This design was run with modified .lib files in place of the original ASAP7 PDK's. Gate delays, capacitances and power were changed (see the excerpt below), so these are not the results of the original ASAP7. The PDK's .lef, .gds and wire RC files are unchanged.

### config.mk
export PLATFORM = asap7
export DESIGN_NAME = seq_shift_add_mult
export DESIGN_NICKNAME = d
export VERILOG_FILES = /design/src/rtl/seq_shift_add_mult.sv
export SDC_FILE = /design/constraint.sdc
export NUM_CORES = 1
export LEC_CHECK = 0
export BUFFER_PORTS_ARGS = -buffer_cell BUFx2_ASAP7_75t_R
export CORE_MARGIN = 1
export CORE_UTILIZATION = 54
export CORNER = WC
export DETAILED_ROUTE_END_ITERATION = 10
export PLACE_DENSITY = 0.86
export RECOVER_POWER = 50
export SYNTH_ARGS = -nofsm -noshare
export SYNTH_HDL_FRONTEND = slang
export SYNTH_SLANG_ARGS = --single-unit
export WC_NLDM_LIB_FILES = /design/modified/asap7sc7p5t_AO_RVT_SS_nldm_211120.lib /design/modified/asap7sc7p5t_INVBUF_RVT_SS_nldm_220122.lib /design/modified/asap7sc7p5t_OA_RVT_SS_nldm_211120.lib /design/modified/asap7sc7p5t_SIMPLE_RVT_SS_nldm_211120.lib /design/modified/asap7sc7p5t_SEQ_RVT_SS_nldm_220123.lib
### constraint.sdc
# times in ps, capacitances in fF
create_clock -name clk -period 1105 [get_ports clk]
set_clock_uncertainty 15 [all_clocks]
set_input_delay 0 -clock clk [delete_from_list [all_inputs] [get_ports clk]]
set_output_delay 0 -clock clk [all_outputs]
set_load 1 [all_outputs]
### src/rtl/seq_shift_add_mult.sv
// rtl/seq_shift_add_mult.sv - sequential shift-and-add multiplier, STEP bits per cycle
// Optional two's-complement support via SEQ_MULT_SIGNED_EN.
module seq_shift_add_mult #(
  parameter int WIDTH = 128,
  parameter int STEP  = 1
) (
  input  logic               clk,
  input  logic               rst_n,
  input  logic               in_valid,
  output logic               in_ready,
  input  logic [WIDTH-1:0]   in0,
  input  logic [WIDTH-1:0]   in1,
  input  logic               sgn,
  output logic               out_valid,
  input  logic               out_ready,
  output logic [2*WIDTH-1:0] out,
  output logic               busy
);
  localparam int N  = WIDTH / STEP;
  localparam int CW = $clog2(N + 1);
  localparam int AW = WIDTH + STEP + 1;
  localparam logic [CW-1:0] CNT_LAST = CW'(N - 1);

  localparam logic [1:0] S_IDLE = 2'd0;
  localparam logic [1:0] S_RUN  = 2'd1;
  localparam logic [1:0] S_DONE = 2'd2;

  logic [1:0]         state_q, state_d;
  logic [CW-1:0]      cnt_q, cnt_d;
  logic [WIDTH-1:0]   mplier_q, mplier_d;
  logic [WIDTH-1:0]   mcand_q, mcand_d;
  logic [2*WIDTH-1:0] acc_q, acc_d;

  logic             accept;
  logic             last_digit;
  logic [STEP-1:0]  digit;
  logic [WIDTH-1:0] hi;
  logic [AW-1:0]    hi_ext, mcand_ext, pp, sub, sum;
  logic             ext_m, ext_h, neg_last;

  assign in_ready   = (state_q == S_IDLE) || ((state_q == S_DONE) && out_ready);
  assign accept     = in_valid && in_ready;
  assign out_valid  = (state_q == S_DONE);
  assign busy       = (state_q == S_RUN);
  assign out        = acc_q;
  assign digit      = mplier_q[STEP-1:0];
  assign last_digit = (cnt_q == CNT_LAST);

  // The accumulator is cleared logically on the first digit so the previous
  // product stays visible on out until the first RUN edge.
  assign hi = (cnt_q == '0) ? '0 : acc_q[2*WIDTH-1:WIDTH];

`ifdef SEQ_MULT_SIGNED_EN
  logic sgn_q;

  always_ff @(posedge clk or negedge rst_n) begin
    if (!rst_n) begin
      sgn_q <= 1'b0;
    end else if (accept) begin
      sgn_q <= sgn;
    end
  end

  assign ext_m    = sgn_q & mcand_q[WIDTH-1];
  assign ext_h    = sgn_q & hi[WIDTH-1];
  assign neg_last = sgn_q & last_digit & digit[STEP-1];
`else
  logic unused_sgn;
  assign unused_sgn = sgn;
  assign ext_m      = 1'b0;
  assign ext_h      = 1'b0;
  assign neg_last   = 1'b0;
`endif

  assign hi_ext    = {{(STEP + 1){ext_h}}, hi};
  assign mcand_ext = {{(STEP + 1){ext_m}}, mcand_q};

  // Signed final digit has weight -2^(STEP-1) on its MSB: add d*M, then take 2^STEP*M back off.
  always_comb begin
    pp = '0;
    for (int i = 0; i < STEP; i++) begin
      if (digit[i]) begin
        pp = pp + (mcand_ext << i);
      end
    end
    sub = neg_last ? (mcand_ext << STEP) : '0;
    sum = hi_ext + pp - sub;
  end

  logic unused_sum_msb;
  assign unused_sum_msb = sum[AW-1];

  always_comb begin
    state_d  = state_q;
    cnt_d    = cnt_q;
    mplier_d = mplier_q;
    mcand_d  = mcand_q;
    acc_d    = acc_q;
    case (state_q)
      S_RUN: begin
        acc_d    = {sum[WIDTH+STEP-1:0], acc_q[WIDTH-1:STEP]};
        mplier_d = mplier_q >> STEP;
        cnt_d    = cnt_q + CW'(1);
        if (last_digit) begin
          state_d = S_DONE;
        end
      end
      S_DONE: begin
        if (out_ready) begin
          state_d = S_IDLE;
        end
      end
      default: ;
    endcase
    if (accept) begin
      state_d  = S_RUN;
      cnt_d    = '0;
      mplier_d = in0;
      mcand_d  = in1;
    end
  end

  always_ff @(posedge clk or negedge rst_n) begin
    if (!rst_n) begin
      state_q  <= S_IDLE;
      cnt_q    <= '0;
      mplier_q <= '0;
      mcand_q  <= '0;
      acc_q    <= '0;
    end else begin
      state_q  <= state_d;
      cnt_q    <= cnt_d;
      mplier_q <= mplier_d;
      mcand_q  <= mcand_d;
      acc_q    <= acc_d;
    end
  end

endmodule
### asap7_excerpts/config.mk
# From asap7/config.mk (excerpt)
# A value set with ?= is a default, which the design's own settings replace.
export DONT_USE_CELLS          = *x1p*_ASAP7* *xp*_ASAP7*
export DONT_USE_CELLS          += SDF* ICG*
export IO_PLACER_H             ?= M4
export IO_PLACER_V             ?= M5
export PLACE_DENSITY ?= 0.60
export MIN_ROUTING_LAYER       ?= M2
export MIN_CLK_ROUTING_LAYER   ?= M4
export MAX_ROUTING_LAYER       ?= M7
### asap7_excerpts/tech.lef
# From asap7/lef/asap7_tech_1x_201209.lef (excerpt)
LAYER M2
  TYPE ROUTING ;
  DIRECTION HORIZONTAL ;
  WIDTH 0.018 ;
  PITCH 0.045 0.036 ;
END M2
LAYER M3
  TYPE ROUTING ;
  DIRECTION VERTICAL ;
  PITCH 0.036 ;
  WIDTH 0.018 ;
END M3
LAYER M4
  TYPE ROUTING ;
  DIRECTION HORIZONTAL ;
  PITCH 0.048 ;
  WIDTH 0.024 ;
END M4
LAYER M5
  TYPE ROUTING ;
  DIRECTION VERTICAL ;
  PITCH 0.048 ;
  WIDTH 0.024 ;
END M5
LAYER M6
  TYPE ROUTING ;
  DIRECTION HORIZONTAL ;
  PITCH 0.064 ;
  WIDTH 0.032 ;
END M6
LAYER M7
  TYPE ROUTING ;
  DIRECTION VERTICAL ;
  PITCH 0.064 ;
  WIDTH 0.032 ;
  TYPE ROUTING ;
  DIRECTION VERTICAL ;
END M7
# From asap7/lef/asap7sc7p5t_28_R_1x_220121a.lef (excerpt)
SITE asap7sc7p5t
  CLASS CORE ;
  SIZE 0.054 BY 0.270 ;
END asap7sc7p5t
### asap7_excerpts/setRC.tcl
# From asap7/setRC.tcl (excerpt)
# kohm/um and fF/um, for estimates until the routed wires are extracted.
set_layer_rc -layer M2 -resistance 4.62311E-02 -capacitance 1.84542E-01
set_layer_rc -layer M3 -resistance 3.63251E-02 -capacitance 1.53955E-01
set_layer_rc -layer M4 -resistance 2.03083E-02 -capacitance 1.89434E-01
set_layer_rc -layer M5 -resistance 1.93005E-02 -capacitance 1.71593E-01
set_layer_rc -layer M6 -resistance 1.18619E-02 -capacitance 1.76146E-01
set_layer_rc -layer M7 -resistance 1.25311E-02 -capacitance 1.47030E-01
set_wire_rc -signal -resistance 3.23151E-02 -capacitance 1.73323E-01
set_wire_rc -clock -resistance 5.13971E-02 -capacitance 1.44549E-01
### asap7_excerpts/modified/cells.lib
/* modified .lib (not the original values) */
/* An excerpt, not the whole library; the values are the modified ones that the flow read. It holds,
   for a selection of cell families, the type with the most total area after synthesis (run 1). Some
   cells of the worst setup path after synthesis (run 1) are included. Some of that path's arcs have
   their delay table, with only the index points near the path's slews and loads. Where several
   tables fit an arc's edges, the slowest sets its delay; tables that set no delay on this path are
   left out. The other tables are samples, cut to their first index points. All files have the units
   and conditions of the first. Everything else is left out. */
/* /design/modified/asap7sc7p5t_AO_RVT_SS_nldm_211120.lib (modified) */
library (asap7sc7p5t_AO_RVT_SS_nldm_211120) {
  delay_model : table_lookup;
  capacitive_load_unit (1,ff);
  leakage_power_unit : "1pW";
  time_unit : "1ps";
  voltage_unit : "1V";
  input_threshold_pct_fall : 50;
  input_threshold_pct_rise : 50;
  nom_voltage : 0.63;
  output_threshold_pct_fall : 50;
  output_threshold_pct_rise : 50;
  slew_lower_threshold_pct_fall : 10;
  slew_lower_threshold_pct_rise : 10;
  slew_upper_threshold_pct_fall : 90;
  slew_upper_threshold_pct_rise : 90;
  lu_table_template (delay_template_7x7_x1) {
    variable_1 : input_net_transition;
    variable_2 : total_output_net_capacitance;
  }
  power_lut_template (power_template_7x7_x1) {
    variable_1 : input_transition_time;
    variable_2 : total_output_net_capacitance;
  }
  cell (AO21x1_ASAP7_75t_R) {
    area : 0.08748;
    leakage_power () {
      value : 1787.04;
    }
    pin (Y) {
      direction : output;
      function : "(A1 * A2) + (B)";
      max_capacitance : 46.08;
      internal_power () {
        related_pin : "B";
        when : "(!A1 * !A2)";
        rise_power (power_template_7x7_x1) {
          index_1 ("5, 10, 20");
          index_2 ("0.72, 1.44");
          values ( \
            "0.0990809, 0.102331", \
            "0.0962108, 0.0995869", \
            "0.090934, 0.0939211" \
          );
        }
      }
    }
    pin (A1) {
      direction : input;
      capacitance : 0.488781;
    }
    pin (A2) {
      direction : input;
      capacitance : 0.501839;
    }
    pin (B) {
      direction : input;
      capacitance : 0.502684;
    }
  }
  cell (AOI211x1_ASAP7_75t_R) {
    area : 0.17496;
    pin (Y) {
      direction : output;
      function : "(!A1 * !B * !C) + (!A2 * !B * !C)";
      max_capacitance : 46.08;
      timing () {
        related_pin : "A2";
        timing_sense : negative_unate;
        timing_type : combinational;
        cell_fall (delay_template_7x7_x1) {
          index_1 ("20, 40");
          index_2 ("1.44, 2.88");
          values ( \
            "29.7579, 41.6531", \
            "36.1818, 48.0804" \
          );
        }
      }
    }
    pin (A1) {
      direction : input;
      capacitance : 0.722694;
    }
    pin (A2) {
      direction : input;
      capacitance : 0.800719;
    }
    pin (B) {
      direction : input;
      capacitance : 0.77911;
    }
    pin (C) {
      direction : input;
      capacitance : 0.859189;
    }
  }
}
/* /design/modified/asap7sc7p5t_INVBUF_RVT_SS_nldm_220122.lib (modified) */
library (asap7sc7p5t_INVBUF_RVT_SS_nldm_211120) {
  lu_table_template (delay_template_7x7_x1) {
    variable_1 : input_net_transition;
    variable_2 : total_output_net_capacitance;
  }
  cell (BUFx2_ASAP7_75t_R) {
    area : 0.0729;
    leakage_power () {
      value : 2960.86;
    }
    pin (Y) {
      direction : output;
      function : "A";
      max_capacitance : 92.16;
      timing () {
        related_pin : "A";
        timing_sense : positive_unate;
        timing_type : combinational;
        cell_rise (delay_template_7x7_x1) {
          index_1 ("20, 40, 80");
          index_2 ("2.88, 5.76, 11.52, 23.04");
          values ( \
            "42.9079, 54.7047, 77.5066, 122.648", \
            "51.235, 63.0428, 85.7423, 130.895", \
            "63.8505, 75.813, 98.6726, 143.677" \
          );
        }
      }
    }
    pin (A) {
      direction : input;
      capacitance : 0.55715;
    }
  }
  cell (INVx1_ASAP7_75t_R) {
    area : 0.04374;
    leakage_power () {
      value : 933.449;
    }
    pin (Y) {
      direction : output;
      function : "!A";
      max_capacitance : 46.08;
      timing () {
        related_pin : "A";
        timing_sense : negative_unate;
        timing_type : combinational;
        cell_rise (delay_template_7x7_x1) {
          index_1 ("5, 10");
          index_2 ("0.72, 1.44");
          values ( \
            "6.85586, 10.0901", \
            "8.0768, 11.3333" \
          );
        }
      }
    }
    pin (A) {
      direction : input;
      capacitance : 0.549828;
    }
  }
}
/* /design/modified/asap7sc7p5t_OA_RVT_SS_nldm_211120.lib (modified) */
library (asap7sc7p5t_OA_RVT_SS_nldm_211120) {
  lu_table_template (delay_template_7x7_x1) {
    variable_1 : input_net_transition;
    variable_2 : total_output_net_capacitance;
  }
  power_lut_template (power_template_7x7_x1) {
    variable_1 : input_transition_time;
    variable_2 : total_output_net_capacitance;
  }
  cell (OA211x2_ASAP7_75t_R) {
    area : 0.11664;
    pin (Y) {
      direction : output;
      function : "(A1 * B * C) + (A2 * B * C)";
      max_capacitance : 92.16;
      timing () {
        related_pin : "A1";
        timing_sense : positive_unate;
        timing_type : combinational;
        cell_fall (delay_template_7x7_x1) {
          index_1 ("40, 80, 160");
          index_2 ("1.44, 2.88");
          values ( \
            "46.6466, 51.6506", \
            "54.092, 59.144", \
            "65.3732, 70.7474" \
          );
        }
      }
    }
    pin (A1) {
      direction : input;
      capacitance : 0.37559;
    }
    pin (A2) {
      direction : input;
      capacitance : 0.399564;
    }
    pin (B) {
      direction : input;
      capacitance : 0.302902;
    }
    pin (C) {
      direction : input;
      capacitance : 0.311379;
    }
  }
  cell (OA21x2_ASAP7_75t_R) {
    area : 0.10206;
    leakage_power () {
      value : 2420.81;
    }
    pin (Y) {
      direction : output;
      function : "(A1 * B) + (A2 * B)";
      max_capacitance : 92.16;
      internal_power () {
        related_pin : "B";
        when : "(!A1 * A2)";
        rise_power (power_template_7x7_x1) {
          index_1 ("5, 10, 20");
          index_2 ("1.44, 2.88");
          values ( \
            "0.195469, 0.204055", \
            "0.192734, 0.201018", \
            "0.188115, 0.195616" \
          );
        }
      }
    }
    pin (A1) {
      direction : input;
      capacitance : 0.425794;
    }
    pin (A2) {
      direction : input;
      capacitance : 0.450627;
    }
    pin (B) {
      direction : input;
      capacitance : 0.441235;
    }
  }
}
/* /design/modified/asap7sc7p5t_SIMPLE_RVT_SS_nldm_211120.lib (modified) */
library (asap7sc7p5t_SIMPLE_RVT_SS_nldm_211120) {
  lu_table_template (delay_template_7x7_x1) {
    variable_1 : input_net_transition;
    variable_2 : total_output_net_capacitance;
  }
  cell (AND2x2_ASAP7_75t_R) {
    area : 0.08748;
    leakage_power () {
      value : 2936;
    }
    pin (Y) {
      direction : output;
      function : "(A * B)";
      max_capacitance : 92.16;
    }
    pin (A) {
      direction : input;
      capacitance : 0.393796;
    }
    pin (B) {
      direction : input;
      capacitance : 0.431541;
    }
  }
  cell (AND5x1_ASAP7_75t_R) {
    area : 0.11664;
    pin (Y) {
      direction : output;
      function : "(A * B * C * D * E)";
      max_capacitance : 368.64;
      timing () {
        related_pin : "D";
        timing_sense : positive_unate;
        timing_type : combinational;
        cell_fall (delay_template_7x7_x1) {
          index_1 ("10, 20, 40");
          index_2 ("5.76, 11.52, 23.04");
          values ( \
            "47.4462, 69.9751, 114.702", \
            "50.2652, 72.8141, 117.537", \
            "56.1462, 78.6914, 123.415" \
          );
        }
      }
    }
    pin (A) {
      direction : input;
      capacitance : 0.423301;
    }
    pin (B) {
      direction : input;
      capacitance : 0.381116;
    }
    pin (C) {
      direction : input;
      capacitance : 0.379951;
    }
    pin (D) {
      direction : input;
      capacitance : 0.379697;
    }
    pin (E) {
      direction : input;
      capacitance : 0.413155;
    }
  }
  cell (FAx1_ASAP7_75t_R) {
    area : 0.20412;
    pin (CON) {
      direction : output;
      function : "(!A * !B) + (!A * !CI) + (!B * !CI)";
      max_capacitance : 46.08;
      timing () {
        related_pin : "B";
        timing_sense : negative_unate;
        timing_type : combinational;
        when : "(!A * CI)";
        cell_rise (delay_template_7x7_x1) {
          index_1 ("10, 20, 40");
          index_2 ("0.72, 1.44, 2.88");
          values ( \
            "29.689, 38.3189, 55.2293", \
            "32.0966, 40.8067, 58.0421", \
            "37.5546, 46.2595, 63.2538" \
          );
        }
      }
    }
    pin (SN) {
      direction : output;
      function : "(A * B * !CI) + (A * !B * CI) + (!A * B * CI) + (!A * !B * !CI)";
      max_capacitance : 46.08;
    }
    pin (A) {
      direction : input;
      capacitance : 1.86638;
    }
    pin (B) {
      direction : input;
      capacitance : 2.04214;
    }
    pin (CI) {
      direction : input;
      capacitance : 1.54967;
    }
  }
  cell (MAJx2_ASAP7_75t_R) {
    area : 0.13122;
    leakage_power () {
      value : 2071.8;
    }
    pin (Y) {
      direction : output;
      function : "(A * B) + (A * C) + (B * C)";
      max_capacitance : 92.16;
    }
    pin (A) {
      direction : input;
      capacitance : 0.617027;
    }
    pin (B) {
      direction : input;
      capacitance : 1.16132;
    }
    pin (C) {
      direction : input;
      capacitance : 0.979709;
    }
  }
  cell (NAND2x1_ASAP7_75t_R) {
    area : 0.08748;
    leakage_power () {
      value : 734.328;
    }
    pin (Y) {
      direction : output;
      function : "(!A) + (!B)";
      max_capacitance : 46.08;
      timing () {
        related_pin : "A";
        timing_sense : negative_unate;
        timing_type : combinational;
        cell_rise (delay_template_7x7_x1) {
          index_1 ("5, 10, 20");
          index_2 ("0.72, 1.44, 2.88");
          values ( \
            "9.96349, 13.1228, 19.3082", \
            "11.0579, 14.2443, 20.4554", \
            "13.4127, 16.5797, 22.7911" \
          );
        }
      }
    }
    pin (A) {
      direction : input;
      capacitance : 0.767666;
    }
    pin (B) {
      direction : input;
      capacitance : 0.767289;
    }
  }
  cell (NOR2x1_ASAP7_75t_R) {
    area : 0.08748;
    leakage_power () {
      value : 1176.7;
    }
    pin (Y) {
      direction : output;
      function : "(!A * !B)";
      max_capacitance : 46.08;
      timing () {
        related_pin : "B";
        timing_sense : negative_unate;
        timing_type : combinational;
        cell_fall (delay_template_7x7_x1) {
          index_1 ("40, 80");
          index_2 ("1.44, 2.88, 5.76");
          values ( \
            "19.6093, 25.7866, 36.5149", \
            "26.7677, 35.2448, 48.1844" \
          );
        }
      }
    }
    pin (A) {
      direction : input;
      capacitance : 1.07183;
    }
    pin (B) {
      direction : input;
      capacitance : 1.08945;
    }
  }
  cell (OR2x2_ASAP7_75t_R) {
    area : 0.08748;
    pin (Y) {
      direction : output;
      function : "(A) + (B)";
      max_capacitance : 92.16;
      timing () {
        related_pin : "B";
        timing_sense : positive_unate;
        timing_type : combinational;
        cell_fall (delay_template_7x7_x1) {
          index_1 ("10, 20");
          index_2 ("1.44, 2.88, 5.76");
          values ( \
            "42.8063, 49.0205, 59.266", \
            "46.1659, 52.3947, 62.6423" \
          );
        }
      }
    }
    pin (A) {
      direction : input;
      capacitance : 0.373697;
    }
    pin (B) {
      direction : input;
      capacitance : 0.384589;
    }
  }
  cell (OR3x1_ASAP7_75t_R) {
    area : 0.08748;
    leakage_power () {
      value : 1490.16;
    }
    pin (Y) {
      direction : output;
      function : "(A) + (B) + (C)";
      max_capacitance : 46.08;
    }
    pin (A) {
      direction : input;
      capacitance : 0.433851;
    }
    pin (B) {
      direction : input;
      capacitance : 0.403613;
    }
    pin (C) {
      direction : input;
      capacitance : 0.404025;
    }
  }
  cell (TIEHIx1_ASAP7_75t_R) {
    area : 0.04374;
    leakage_power () {
      value : 1.38808;
    }
    pin (H) {
      direction : output;
      function : "1";
    }
  }
  cell (XNOR2x2_ASAP7_75t_R) {
    area : 0.16038;
    leakage_power () {
      value : 3214.36;
    }
    pin (Y) {
      direction : output;
      function : "(A * B) + (!A * !B)";
      max_capacitance : 92.16;
    }
    pin (A) {
      direction : input;
      capacitance : 0.866103;
    }
    pin (B) {
      direction : input;
      capacitance : 0.824439;
    }
  }
  cell (XOR2x1_ASAP7_75t_R) {
    area : 0.17496;
    pin (Y) {
      direction : output;
      function : "(A * !B) + (!A * B)";
      max_capacitance : 46.08;
      timing () {
        related_pin : "B";
        timing_sense : positive_unate;
        timing_type : combinational;
        when : "!A";
        cell_fall (delay_template_7x7_x1) {
          index_1 ("5, 10, 20");
          index_2 ("0.72, 1.44, 2.88");
          values ( \
            "42.5415, 46.4165, 52.6508", \
            "44.0214, 47.7519, 54.0424", \
            "47.2514, 51.2632, 57.422" \
          );
        }
      }
    }
    pin (A) {
      direction : input;
      capacitance : 1.35128;
    }
    pin (B) {
      direction : input;
      capacitance : 1.35866;
    }
  }
}
/* /design/modified/asap7sc7p5t_SEQ_RVT_SS_nldm_220123.lib (modified) */
library (asap7sc7p5t_SEQ_RVT_SS_nldm_220123) {
  lu_table_template (delay_template_7x7) {
    variable_1 : input_net_transition;
    variable_2 : total_output_net_capacitance;
  }
  power_lut_template (passive_power_template_7x1) {
    variable_1 : input_transition_time;
  }
  cell (DFFASRHQNx1_ASAP7_75t_R) {
    area : 0.37908;
    leakage_power () {
      value : 6166.76;
    }
    pin (QN) {
      direction : output;
      function : "IQN";
      max_capacitance : 46.08;
      timing () {
        related_pin : "CLK";
        timing_sense : non_unate;
        timing_type : rising_edge;
        cell_rise (delay_template_7x7) {
          index_1 ("5, 10");
          index_2 ("2.88, 5.76");
          values ( \
            "113.519, 139.627", \
            "115.686, 141.793" \
          );
        }
      }
    }
    pin (CLK) {
      direction : input;
      capacitance : 0.355865;
      internal_power () {
        when : "(!D * !RESETN * !SETN * !QN)";
        rise_power (passive_power_template_7x1) {
          index_1 ("5, 10");
          values ( \
            "0.212268, 0.210696" \
          );
        }
      }
    }
    pin (D) {
      direction : input;
      capacitance : 0.432805;
    }
    pin (RESETN) {
      direction : input;
      capacitance : 0.5773;
    }
    pin (SETN) {
      direction : input;
      capacitance : 0.841656;
    }
    ff (IQN,IQNN) {
      clear : "!SETN";
      clocked_on : "CLK";
      next_state : "!D";
      preset : "!RESETN";
    }
  }
}
The following results are with the modified .lib, not the original.
---- Cells and area after synthesis (run 1), for the excerpt's cell types ----
cells by type
  cell type         number  area (um2)
  DFFASRHQNx1       522     197.880
  AO21x1            816     71.384
  OA21x2            390     39.803
  XNOR2x2           214     34.321
  NOR2x1            363     31.755
  AND2x2            307     26.856
  OR3x1             251     21.957
  NAND2x1           243     21.258
  OA211x2           154     17.963
  INVx1             407     17.802
  BUFx2             231     16.840
  AOI211x1          72      12.597
  OR2x2             141     12.335
  MAJx2             51      6.692
  AND5x1            14      1.633
  FAx1              1       0.204
  XOR2x1            1       0.175
  TIEHIx1           1       0.044
  other types (31)  810     97.190
  total             4989    628.690

---- Worst setup path after synthesis (run 1), arc by arc ----
OpenSTA, ideal clock, no wires.
start of the path
  kind .................................... register to register
  clock arrival at the launching flip-flop .. 0.0 ps
arc by arc
  cell type    pins       transitions   input slew (ps)  load capacitance (fF)  cell delay (ps)
  DFFASRHQNx1  CLK to QN  rise to rise  0.0              3.44                   116.4
  BUFx12f      A to Y     rise to rise  81.5             12.34                  57.3
  BUFx6f       A to Y     rise to rise  29.8             7.13                   42.3
  BUFx3        A to Y     rise to rise  28.5             8.96                   57.9
  BUFx6f       A to Y     rise to rise  59.0             6.89                   51.6
  BUFx2        A to Y     rise to rise  29.2             7.30                   64.6
  BUFx2        A to Y     rise to rise  69.7             6.78                   76.6
  NOR2x1       B to Y     rise to fall  66.3             2.04                   27.5
  FAx1         B to CON   fall to rise  31.9             1.43                   43.9
  OA31x2       A1 to Y    rise to rise  66.9             2.53                   52.8
  AOI211x1     A2 to Y    rise to fall  24.3             2.67                   41.3
  OA211x2      A1 to Y    fall to fall  61.7             1.59                   51.2
  AO21x2       A2 to Y    fall to fall  20.7             3.20                   43.0
  AO211x2      A1 to Y    fall to fall  24.8             1.71                   38.4
  AND5x1       D to Y     fall to fall  16.8             0.87                   30.2
  OR2x2        B to Y     fall to fall  12.6             1.35                   43.3
  AO21x1       A1 to Y    fall to fall  20.4             1.31                   35.2
  XOR2x1       B to Y     fall to fall  19.5             0.45                   45.6
  OA21x2       A2 to Y    fall to fall  20.2             0.43                   30.0
end of the path
  data arrival time ....................... 949.0 ps
  required time ........................... 1076.9 ps
  slack ................................... 127.9 ps

The following results are with the modified .lib, not the original.
==> reports/results.txt, run 1 <==
run status -> finished, violations left
violations in the final reports -> slew limit
Synth-to-Final Area Change -> 28.9%
Worst R2R Path Depth -> 14
number of global-route vias before repair -> 53800
critical path class -> reg -> reg
RSZ-0062 raised after global routing -> no
Root Buffer Master -> BUFx8_ASAP7_75t_R
Max Clk Rate -> 978 MHz
maximum clock path buffer count -> 3
leakage power -> 11400 nW
number of clock sinks seen by CTS -> 522
via count of the routed design -> 63100
global router's overall resource usage -> 17.9%
maximum number of pins on one net before global-route repair -> 129
Hold Path Sink -> mcand_q[26]$_DFFE_PN0P_
final hold violation count -> 0
sort of element at the start of the critical path -> flip-flop
share of synthesized area occupied by flip-flops and latches -> 31.5%
placeable core area -> 1160 um2
antenna violation net count after detailed routing -> 0
beginning of the worst hold path -> in1[26]
Largest delay share family, worst path -> compound AO/OA/AOI/OAI gates
number of top-level pins -> 520
synthesis-stage register bit count -> 522
Ys Warns -> 1
fill count -> 5289
TritonCTS clock tree -> done
crit path DAT -> 1149 ps
cell taking the most area after synthesis -> DFFASRHQNx1_ASAP7_75t_R
vertical extent of the die -> 36.1 um
worst ir drop on vdd -> 2.65 mV
initial core utilization -> 54.2%
hold depth -> 8
total overflow reported by the global router -> 0
main area contributors after synthesis -> DFFASRHQNx1_ASAP7_75t_R, AO21x1_ASAP7_75t_R, OA21x2_ASAP7_75t_R
post-CTS setup buffer count -> 0
worst-skew pair later-pin latency -> 201 ps
number of iterations in the first detailed-routing pass -> 5
M4 wire len -> 3480 um
CTS Buf Count -> 29
clock transition at the registers of the reported paths -> 36 ps
Fin Setup TNS -> 0 ps
fraction of final layout cells with drive strength greater than 1 -> 47.8%
Crit path largest cell delay -> 124 ps
worst slew pin tran -> 771 ps
crit share post-route -> 92.5%
Post-synth ARST share -> 100%
fraction of post-synthesis cell area in the top cell type by area -> 31.5%
HPWL after detailed placement -> 12800 um
total of buffers placed on input and output ports -> 518
Final setup violation count -> 0
nature of the critical path endpoint -> flip-flop
violation count after the first detailed-routing iteration -> 2062
combined buffer and inverter count along the critical path -> 1
Synth Cell Area -> 629 um2
WL final -> 21400 um
final design utilization -> 69.9%
overall die area -> 1300 um2
library cell appearing most often on the critical path -> AO21x1_ASAP7_75t_R
Post-synth top flop -> DFFASRHQNx1_ASAP7_75t_R
final-stage net count -> 7682
count of distinct cell types in the synthesized netlist -> 49
headroom to the max-slew limit -> -141%
DRC violation count after routing -> 0
total routed wire length on the M2 layer -> 5780 um
Avg Inst Size Synth -> 0.126 um2
Post-Syn Instances -> 4989
maximum fanout count along the critical path -> 30
Routed wire per std cell -> 2.76 um
number of placement rows -> 126
htree depth -> 1
worst reg2reg path endpoint -> out[224]$_DFFE_PN0P_
first-pass GRT wire length -> 29800 um
required time at the worst-slack endpoint -> 1231 ps
x dimension of the die -> 36.1 um
worst hold path class -> in -> reg
max-slew violation count -> 366
per-cell via count in the routed design -> 8.14
setup slack of the most critical reg-to-reg path -> 82 ps
max-capacitance violation count -> 0
number of inserted diodes -> 0
reg-to-reg startpoint -> cnt_q[3]$_DFFE_PN0P_
Cell Chain, Critical Path -> AND4x1 -> BUFx5 -> AO21x1 -> AO22x1 -> AOI221x1 -> OR4x1 -> AO33x2 -> AO211x2 -> AO221x1 -> AO221x1 -> AO21x1 -> AO21x1 -> XNOR2x1 -> AOI21x1
PD cells -> 5730 nW/um2
minimum clock period -> 1023 ps
M3 wirelength from detailed routing -> 10400 um
routability congestion estimate from global placement -> 0.643
slowest stage cell on the critical path -> DFFASRHQNx1_ASAP7_75t_R
per-stage QoR:
step	worst slack, ps	area, um2	hold WS [ps]	power [mW]	std cells
final	82.5	810	6.03	4.64	7758
after global routing	51.9	810	2.07	4.75	7758
after CTS	103	783	-95.7	4.49	7393
after detailed placement	125	681	21.1	3.94	6107
after global placement	132	681	20.9	3.90	6107
after floorplan	128	651	-48.0	3.50	5510
synthesized netlist by cell type, types with 5 or more instances:
library cell,count
OA211x2_ASAP7_75t_R,154
BUFx3_ASAP7_75t_R,31
AO31x2_ASAP7_75t_R,5
BUFx2_ASAP7_75t_R,231
XNOR2x1_ASAP7_75t_R,15
MAJx2_ASAP7_75t_R,51
XOR2x2_ASAP7_75t_R,31
NOR2x1_ASAP7_75t_R,363
AO211x2_ASAP7_75t_R,9
AOI21x1_ASAP7_75t_R,83
XNOR2x2_ASAP7_75t_R,214
OAI21x1_ASAP7_75t_R,78
NAND3x1_ASAP7_75t_R,9
OR2x2_ASAP7_75t_R,141
BUFx12f_ASAP7_75t_R,6
AND5x1_ASAP7_75t_R,14
OAI22x1_ASAP7_75t_R,6
AND4x1_ASAP7_75t_R,77
BUFx4f_ASAP7_75t_R,10
BUFx6f_ASAP7_75t_R,17
AO221x1_ASAP7_75t_R,62
OR4x1_ASAP7_75t_R,31
OA221x2_ASAP7_75t_R,6
AND2x2_ASAP7_75t_R,307
OR3x1_ASAP7_75t_R,251
OA21x2_ASAP7_75t_R,390
OR5x1_ASAP7_75t_R,12
AND3x1_ASAP7_75t_R,190
INVx1_ASAP7_75t_R,407
AO22x1_ASAP7_75t_R,20
AO21x1_ASAP7_75t_R,816
AO32x1_ASAP7_75t_R,66
DFFASRHQNx1_ASAP7_75t_R,522
AOI211x1_ASAP7_75t_R,72
NAND2x1_ASAP7_75t_R,243
AOI22x1_ASAP7_75t_R,15
AOI221x1_ASAP7_75t_R,9
cell usage in the layout, fill, tap and decap left out, types with 190 or more instances in the layout:
| cell | synthesis | routed |
|---|---|---|
| AND2x2_ASAP7_75t_R | 307 | 307 |
| AND3x1_ASAP7_75t_R | 190 | 190 |
| AO21x1_ASAP7_75t_R | 816 | 816 |
| BUFx2_ASAP7_75t_R | 231 | 2132 |
| DFFASRHQNx1_ASAP7_75t_R | 522 | 522 |
| INVx1_ASAP7_75t_R | 407 | 405 |
| NAND2x1_ASAP7_75t_R | 243 | 243 |
| NOR2x1_ASAP7_75t_R | 363 | 363 |
| OA21x2_ASAP7_75t_R | 390 | 390 |
| OR3x1_ASAP7_75t_R | 251 | 251 |
| TIEHIx1_ASAP7_75t_R | 1 | 522 |
| XNOR2x2_ASAP7_75t_R | 214 | 214 |
per-layer routing:
metal | GRT usage, % | vias up | part of all wire [%]
M1 | - | 21800 | -
M2 | 37.6 | 32800 | 27
M3 | 36.7 | 7165 | 48
M4 | 5.59 | 1318 | 16
M5 | 7.59 | 58 | 7.6
M6 | 0.0237 | 40 | 0.13
M7 | 0.694 | - | 0.67
area by class of cell:
type | count | area [um2] | share of cell area (%)
multi-input cells | 3764 | 388 | 47.9
flip-flops and latches | 522 | 198 | 24.4
repair buffers | 2174 | 162 | 20.0
tie cells | 522 | 22.8 | 2.82
inverters | 407 | 17.9 | 2.21
well taps | 316 | 9.21 | 1.14
clock buffers | 32 | 9.13 | 1.13
clock inverters | 21 | 3.18 | 0.392
registers in the layout, summed over array words and instances, names as in the netlist:
register	count
out	256
mcand_q	128
mplier_q	128
cnt_q	8
state_q	2
cell families after synthesis:
logic type	synth area share, %
compound gates	30.5
xor+xnor	6.70
fa+ha+maj	1.10
buf+inv	6.77
flops	31.5
other cells	0.00696
simple gates	23.5
timing repair:
action	CTS	global route
endpoints found under the setup margin	0	0
hold buffers	1233	363
endpoints found under the hold margin	603	133
report_power, final:
part / leakage, nW / internal [mW] / switching (mW)
Sequential: 2060 / 0.793 / 0.241
Combinational: 9010 / 1.87 / 1.38
Clock: 357 / 0.191 / 0.158
Total: 11400 / 2.85 / 1.77
worst reg2reg max path, stage delays in order (launching register included):
cell and delay [ps]:
DFFASRHQNx1_ASAP7_75t_R 124, AND4x1_ASAP7_75t_R 99, BUFx5_ASAP7_75t_R 114, AO21x1_ASAP7_75t_R 49, AO22x1_ASAP7_75t_R 47, AOI221x1_ASAP7_75t_R 38
OR4x1_ASAP7_75t_R 88, AO33x2_ASAP7_75t_R 72, AO211x2_ASAP7_75t_R 46, AO221x1_ASAP7_75t_R 56, AO221x1_ASAP7_75t_R 56, AO21x1_ASAP7_75t_R 55
AO21x1_ASAP7_75t_R 48, XNOR2x1_ASAP7_75t_R 42, AOI21x1_ASAP7_75t_R 17
worst max path at each step:
stage | from | to | slack (ps) | depth (start not counted)
2_1_floorplan | mplier_q[0]$_DFFE_PN0P_ | out[233]$_DFFE_PN0P_ | 128 | 18
6_report | cnt_q[3]$_DFFE_PN0P_ | out[224]$_DFFE_PN0P_ | 82 | 14
4_1_cts | mplier_q[0]$_DFFE_PN0P_ | out[240]$_DFFE_PN0P_ | 103 | 15
3_5_place_dp | cnt_q[6]$_DFFE_PN0P_ | out[224]$_DFFE_PN0P_ | 125 | 14
5_1_grt | rst_n | mplier_q[49]$_DFFE_PN0P_ | 52 | 9
3_3_place_gp | cnt_q[6]$_DFFE_PN0P_ | out[224]$_DFFE_PN0P_ | 132 | 14
No activity file was read; power rests on OpenSTA's default activity.
==> run 2: changes to the inputs <==
--- a/config.mk
+++ b/config.mk
@@ -5,13 +5,14 @@
 export SDC_FILE = /design/constraint.sdc
 export NUM_CORES = 1
 export LEC_CHECK = 0
-export BUFFER_PORTS_ARGS = -buffer_cell BUFx2_ASAP7_75t_R
 export CORE_MARGIN = 1
 export CORE_UTILIZATION = 54
 export CORNER = WC
 export DETAILED_ROUTE_END_ITERATION = 10
-export PLACE_DENSITY = 0.86
+export DONT_BUFFER_PORTS = 1
+export PLACE_DENSITY = 0.82
 export RECOVER_POWER = 50
+export SLEW_MARGIN = 40
 export SYNTH_ARGS = -nofsm -noshare
 export SYNTH_HDL_FRONTEND = slang
 export SYNTH_SLANG_ARGS = --single-unit
The following results are with the modified .lib, not the original.
==> run 2 against run 1 <==
The flow finishes with violations (capacitance limit, slew limit); clock-buffer cell count grew 2; die area did not move; first-iteration DRC count decreased by 5.4%; routed wire length is essentially flat; fmax down 0.93%; core utilization fell by 0.74 points; design area shrank 1.1%; critical endpoint unchanged.
==> reports/results.txt, run 2 (synthesis results as in run 1) <==
DRC violation count after routing -> 0 (unchanged)
library cell appearing most often on the critical path -> AO221x1_ASAP7_75t_R
beginning of the worst hold path -> in1[42]
worst ir drop on vdd -> 2.37 mV (-11%)
overall die area -> 1300 um2 (unchanged)
total overflow reported by the global router -> 0 (unchanged)
CTS Buf Count -> 30 (+3.4%)
routing usage on M3 -> 35.2% (-1.5 points)
violation count after the first detailed-routing iteration -> 1950 (-5.4%)
fraction of final layout cells with drive strength greater than 1 -> 46.1% (-1.7 points)
vertical extent of the die -> 36.1 um (unchanged)
antenna violation net count after detailed routing -> 0 (unchanged)
max-capacitance violation count -> 1 (+1)
crit share post-route -> 93.4% (+0.87 points)
total of hold buffers inserted after clock tree synthesis -> 1132 (-8.2%)
via count of the routed design -> 62000 (-1.8%)
combinational share of power -> 70.9% (+0.8 points)
Area after DPL -> 649 um2 (-4.8%)
slowest stage cell on the critical path -> DFFASRHQNx1_ASAP7_75t_R
reg-to-reg startpoint -> cnt_q[3]$_DFFE_PN0P_
placeable core area -> 1160 um2 (unchanged)
M2 global-route usage -> 35.8% (-1.8 points)
worst hold path class -> in -> reg
flip-flop count of the largest register after layout -> 256 (unchanged)
Worst Hold Margin -> 7.29 ps (+1.26 ps)
clock transition at the registers of the reported paths -> 31 ps (-5 ps)
nature of the critical path endpoint -> flip-flop
Fin Setup TNS -> 0 ps (unchanged)
required time at the worst-slack endpoint -> 1243 ps (+12 ps)
maximum clock path buffer count -> 3 (unchanged)
total of buffers placed on input and output ports -> 0 (-100%)
worst reg2reg path endpoint -> out[224]$_DFFE_PN0P_
post-place setup slack -> 132 ps (+7.37 ps)
Design Power -> 4.83 mW (+4.2%)
final design utilization -> 69.2% (-0.74 points)
Root Buffer Master -> BUFx8_ASAP7_75t_R
Synth-to-Final Area Change -> 27.5%
share of total power in the clock network -> 7.6% (about the same)
headroom to the max-slew limit -> -220% (-79 points)
design area -> 802 um2 (-1.1%)
number of clock sinks seen by CTS -> 522 (unchanged)
max-slew violation count -> 398 (+8.7%)
number of standard cells in the layout, taps in and fillers out -> 7522 (-3.0%)
first-pass GRT wire length -> 28400 um (-4.9%)
layer with the highest usage after global routing -> M2
most common library cell in the layout ignoring fill and taps -> BUFx2_ASAP7_75t_R
maximum fanout count along the critical path -> 30 (unchanged)
Worst R2R Path Depth -> 14 (unchanged)
Hold Path Sink -> mcand_q[42]$_DFFE_PN0P_
Net Sw Frac -> 37.8% (-0.42 points)
final hold violation count -> 0 (unchanged)
htree depth -> 1 (unchanged)
Final setup violation count -> 0 (unchanged)
RSZ-0062 raised after global routing -> no
share of total power in sequential cells -> 21.5% (-0.8 points)
leakage power -> 11600 nW (+1.9%)
Crit path largest cell delay -> 120 ps (-4 ps)
worst slew pin tran -> 1024 ps (+252 ps)
HPWL after detailed placement -> 12700 um (-0.91%)
per-cell via count in the routed design -> 8.24 (+1.2%)
run status -> finished, violations left
crit path DAT -> 1170 ps (+21 ps)
sort of element at the start of the critical path -> flip-flop
Routed wire per std cell -> 2.85 um (+3.1%)
TritonCTS clock tree -> done
number of placement rows -> 126 (unchanged)
net switching power -> 1.83 mW (+3.0%)
number of inserted diodes -> 0 (unchanged)
cell internal power dissipation -> 2.99 mW (+4.9%)
post-CTS setup buffer count -> 0 (unchanged)
WL final -> 21400 um (about the same)
setup slack of the most critical reg-to-reg path -> 73 ps (-10 ps)
minimum clock period -> 1032 ps (+9.57 ps)
hold depth -> 8 (unchanged)
fraction of M4 tracks used by global routing -> 6.42% (+0.83 points)
PD cells -> 6030 nW/um2 (+5.3%)
global router's overall resource usage -> 17.1% (-0.81 points)
number of global-route vias before repair -> 50300 (-6.6%)
critical path class -> reg -> reg
routability congestion estimate from global placement -> 0.647 (+0.64%)
Placed Cells incl. Taps -> 5602 (-8.3%)
initial core utilization -> 54.2% (unchanged)
number of top-level pins -> 520 (unchanged)
most frequent cells in the layout -> BUFx2_ASAP7_75t_R, AO21x1_ASAP7_75t_R, DFFASRHQNx1_ASAP7_75t_R, TIEHIx1_ASAP7_75t_R, INVx1_ASAP7_75t_R
number of iterations in the first detailed-routing pass -> 6 (+1)
maximum number of pins on one net before global-route repair -> 149 (+16%)
x dimension of the die -> 36.1 um (unchanged)
Max Clk Rate -> 969 MHz (-0.93%)
final setup margin -> 72.9 ps (-9.57 ps)
Cell Chain, Critical Path -> AND4x1 -> BUFx3 -> AO221x1 -> AO22x1 -> AOI221x1 -> OR4x1 -> AO33x2 -> AO211x2 -> AO221x1 -> AO221x1 -> AO21x1 -> AO21x1 -> XNOR2x1 -> AOI21x1
worst-skew pair later-pin latency -> 205 ps (+5 ps)
violations in the final reports -> capacitance limit, slew limit
final-stage net count -> 7445 (-3.1%)
[run 2: changes by cell type in the layout (fill, tap and decap cells not counted), sizes merged]
cell / change
BUF: -236
INV: -3
CKINVDC: +3
[run 2: final cells by class]
type	instances	area [um2]
tie cells	522	22.8
clock inverters	21	3.97
repair buffers	1936	152
fillers	5314	358
flip-flops and latches	522	198
inverters	407	17.9
clock buffers	34	9.77
multi-input cells	3764	388
well taps	316	9.21
[run 2: power groups by stage]
stage | clock [mW] | combinational, mW | sequential [mW]
global placement | 0 | 2.73 | 1.02
detailed placement | 0 | 2.77 | 1.02
floorplan | 0 | 2.53 | 0.974
global route | 0.381 | 3.51 | 1.05
finish | 0.368 | 3.43 | 1.04
CTS | 0.365 | 3.14 | 1.01
[run 2: worst max-delay path, delay by kind of cell (launching register included)]
family	cells	cell delay, ps
buf+inv	1	113
flops	1	120
compound gates	10	523
xor+xnor	1	42
simple gates	2	161
[run 2: worst max path at each step]
stage	end	slack, ps	cells past startpoint	from
floorplan	out[233]$_DFFE_PN0P_	128	18	mplier_q[0]$_DFFE_PN0P_
CTS	out[229]$_DFFE_PN0P_	113	15	cnt_q[6]$_DFFE_PN0P_
global placement	out[224]$_DFFE_PN0P_	131	14	cnt_q[6]$_DFFE_PN0P_
detailed placement	out[229]$_DFFE_PN0P_	132	15	cnt_q[6]$_DFFE_PN0P_
finish	out[224]$_DFFE_PN0P_	73	14	cnt_q[3]$_DFFE_PN0P_
global route	mplier_q[61]$_DFFE_PN0P_	54	11	rst_n
[run 2: routing by layer]
metal | wire, um | vias up
M1 | - | 21300
M2 | 5750 | 32300
M3 | 10300 | 6924
M4 | 3580 | 1271
M5 | 1500 | 75
M6 | 24 | 54
M7 | 204 | -
==> run 3: changes to the inputs <==
--- a/config.mk
+++ b/config.mk
@@ -5,12 +5,13 @@
 export SDC_FILE = /design/constraint.sdc
 export NUM_CORES = 1
 export LEC_CHECK = 0
+export CORE_ASPECT_RATIO = 2
 export CORE_MARGIN = 1
 export CORE_UTILIZATION = 54
 export CORNER = WC
 export DETAILED_ROUTE_END_ITERATION = 10
 export DONT_BUFFER_PORTS = 1
-export PLACE_DENSITY = 0.82
+export PLACE_DENSITY_LB_ADDON = 0.1
 export RECOVER_POWER = 50
 export SLEW_MARGIN = 40
 export SYNTH_ARGS = -nofsm -noshare
The following results are with the modified .lib, not the original.
==> run 3 against run 2 <==
The run ends with slew limit unresolved; sequential cell count unchanged; non-clock buffer count decreased by 287; combinational power decreased by 1%; die area increased by 0.64%.
==> reports/results.txt, run 3 (synthesis results as in run 1) <==
worst slew pin tran -> 588 ps (-435 ps)
overall die area -> 1310 um2 (+0.64%)
combinational share of power -> 70.6% (-0.3 points)
RSZ-0062 raised after global routing -> no
M3 wirelength from detailed routing -> 11200 um (+8.4%)
total overflow reported by the global router -> 0 (unchanged)
via count of the routed design -> 58300 (-5.9%)
Worst Hold Margin -> 7.08 ps (-0.212 ps)
TritonCTS clock tree -> done
fraction of final layout cells with drive strength greater than 1 -> 43.7% (-2.3 points)
number of iterations in the first detailed-routing pass -> 8 (+2)
final setup margin -> 47.1 ps (-25.8 ps)
number of placement rows -> 178 (+41%)
Max Clk Rate -> 945 MHz (-2.4%)
Synth-to-Final Area Change -> 24.2%
area taken by multi-input logic gates -> 388 um2 (unchanged)
leakage power -> 11200 nW (-4.2%)
number of top-level pins -> 520 (unchanged)
fill count -> 5865 (+10%)
first-pass GRT wire length -> 28600 um (+0.60%)
critical path class -> reg -> reg
number of standard cells in the layout, taps in and fillers out -> 7264 (-3.4%)
PD cells -> 6160 nW/um2 (+2.1%)
maximum clock path buffer count -> 3 (unchanged)
minimum clock period -> 1058 ps (+25.8 ps)
number of clock sinks seen by CTS -> 522 (unchanged)
number of inserted diodes -> 0 (unchanged)
nature of the critical path endpoint -> flip-flop
post-place setup slack -> 89.1 ps (-42.9 ps)
violation count after the first detailed-routing iteration -> 1571 (-19%)
violations in the final reports -> slew limit
WL final -> 20700 um (-3.4%)
initial core utilization -> 54.3% (+0.081 points)
total of hold buffers inserted after clock tree synthesis -> 1141 (+0.80%)
max-capacitance violation count -> 0 (-1)
Routed wire per std cell -> 2.85 um (about the same)
crit share post-route -> 95.7% (+2.3 points)
Storage cell area -> 198 um2 (unchanged)
flip-flop count of the largest register after layout -> 256 (unchanged)
htree depth -> 1 (unchanged)
Final setup violation count -> 0 (unchanged)
antenna violation net count after detailed routing -> 0 (unchanged)
worst hold path class -> in -> reg
final-stage net count -> 7153 (-3.9%)
sort of element at the start of the critical path -> flip-flop
global router's overall resource usage -> 17.3% (+0.16 points)
crit path DAT -> 1166 ps (-4 ps)
net switching power -> 1.79 mW (-2.2%)
maximum fanout count along the critical path -> 47 (+57%)
most frequent cells in the layout -> BUFx2_ASAP7_75t_R, AO21x1_ASAP7_75t_R, DFFASRHQNx1_ASAP7_75t_R, TIEHIx1_ASAP7_75t_R, INVx1_ASAP7_75t_R
HPWL after detailed placement -> 14000 um (+10%)
most common library cell in the layout ignoring fill and taps -> BUFx2_ASAP7_75t_R
share of total power in the clock network -> 8.1% (+0.5 points)
max-slew violation count -> 441 (+11%)
share of total power in sequential cells -> 21.3% (-0.2 points)
M4 wire len -> 2580 um (-28%)
clock transition at the registers of the reported paths -> 30 ps (about the same)
headroom to the max-slew limit -> -83.8% (+140 points)
total of buffers placed on input and output ports -> 0 (unchanged)
placeable core area -> 1160 um2 (-0.15%)
Net Sw Frac -> 37.2% (-0.63 points)
vertical extent of the die -> 50.3 um (+39%)
Root Buffer Master -> BUFx16f_ASAP7_75t_R
total routed wire length on the M2 layer -> 5570 um (-3.1%)
run status -> finished, violations left
DRC violation count after routing -> 0 (unchanged)
per-cell via count in the routed design -> 8.02 (-2.6%)
CTS Buf Count -> 25 (-17%)
Placed Cells incl. Taps -> 5657 (+0.98%)
number of global-route vias before repair -> 50100 (-0.46%)
Design Power -> 4.81 mW (-0.56%)
post-CTS setup buffer count -> 0 (unchanged)
worst-skew pair later-pin latency -> 161 ps (-44 ps)
Fin Setup TNS -> 0 ps (unchanged)
routability congestion estimate from global placement -> 0.683 (+5.5%)
required time at the worst-slack endpoint -> 1214 ps (-29 ps)
worst ir drop on vdd -> 2.22 mV (-6.3%)
cell internal power dissipation -> 3.01 mW (+0.46%)
maximum number of pins on one net before global-route repair -> 126 (-15%)
final hold violation count -> 0 (unchanged)
x dimension of the die -> 26.1 um (-28%)
run 3: cell type report:
| cell class | instances | area share [%] |
|---|---|---|
| Timing Repair Buffer | 1649 | 16.6 |
| Tap cell | 356 | 1.33 |
| Clock inverter | 18 | 0.416 |
| Sequential cell | 522 | 25.3 |
| Clock buffer | 26 | 1.37 |
| Inverter | 407 | 2.29 |
| Tie cell | 522 | 2.92 |
| Multi-Input combinational cell | 3764 | 49.7 |
run 3: worst max-delay path, stage by stage (launching register included):
cell,delay (ps)
DFFASRHQNx1_ASAP7_75t_R,142
BUFx24_ASAP7_75t_R,83
BUFx3_ASAP7_75t_R,118
NOR2x1_ASAP7_75t_R,47
XNOR2x2_ASAP7_75t_R,78
OR2x2_ASAP7_75t_R,49
AOI22x1_ASAP7_75t_R,37
AND4x1_ASAP7_75t_R,47
OA21x2_ASAP7_75t_R,28
AO211x2_ASAP7_75t_R,35
AO221x1_ASAP7_75t_R,47
AO221x1_ASAP7_75t_R,49
AO21x1_ASAP7_75t_R,66
AO21x1_ASAP7_75t_R,50
XNOR2x1_ASAP7_75t_R,47
OA21x2_ASAP7_75t_R,28
run 3: metal layers:
layer | global-route usage (%) | part of all wire (%) | vias to the layer above
M5 | 6.58 | 6.0 | 21
M1 | - | - | 20700
M4 | 4.32 | 12 | 682
M7 | 0.571 | 0.37 | -
M6 | 0.0191 | 0.019 | 16
M2 | 32.5 | 27 | 31800
M3 | 39.8 | 54 | 5054
run 3: power groups by stage:
stage	Combinational [mW]	Sequential, mW	Clock, mW
2_1_floorplan	2.53	0.974	0
3_3_place_gp	2.78	1.02	0
3_5_place_dp	2.82	1.02	0
4_1_cts	3.19	1.01	0.388
5_1_grt	3.49	1.04	0.401
6_report	3.39	1.03	0.388
run 3: worst paths after layout:
path / slack, ps / start / depth (start not counted) / endpoint
worst max-delay path: 47 / mplier_q[0]$_DFFE_PN0P_ / 15 / out[240]$_DFFE_PN0P_
worst min register to register: 91 / cnt_q[5]$_DFFE_PN0P_ / 2 / cnt_q[5]$_DFFE_PN0P_
worst min-delay path: 7 / in1[123] / 7 / mcand_q[123]$_DFFE_PN0P_
worst max register to register: 47 / mplier_q[0]$_DFFE_PN0P_ / 15 / out[240]$_DFFE_PN0P_
max in group asynchronous: 428 / rst_n / 7 / mcand_q[29]$_DFFE_PN0P_
min in group asynchronous: 64 / rst_n / 6 / out[115]$_DFFE_PN0P_
run 3: stage by stage:
stage | area, um2 | utilization [%]
2_1_floorplan | 651 | -
3_3_place_gp | 646 | 55.8
3_5_place_dp | 651 | 56.2
4_1_cts | 748 | 64.6
5_1_grt | 781 | 67.4
6_report | 781 | 67.4
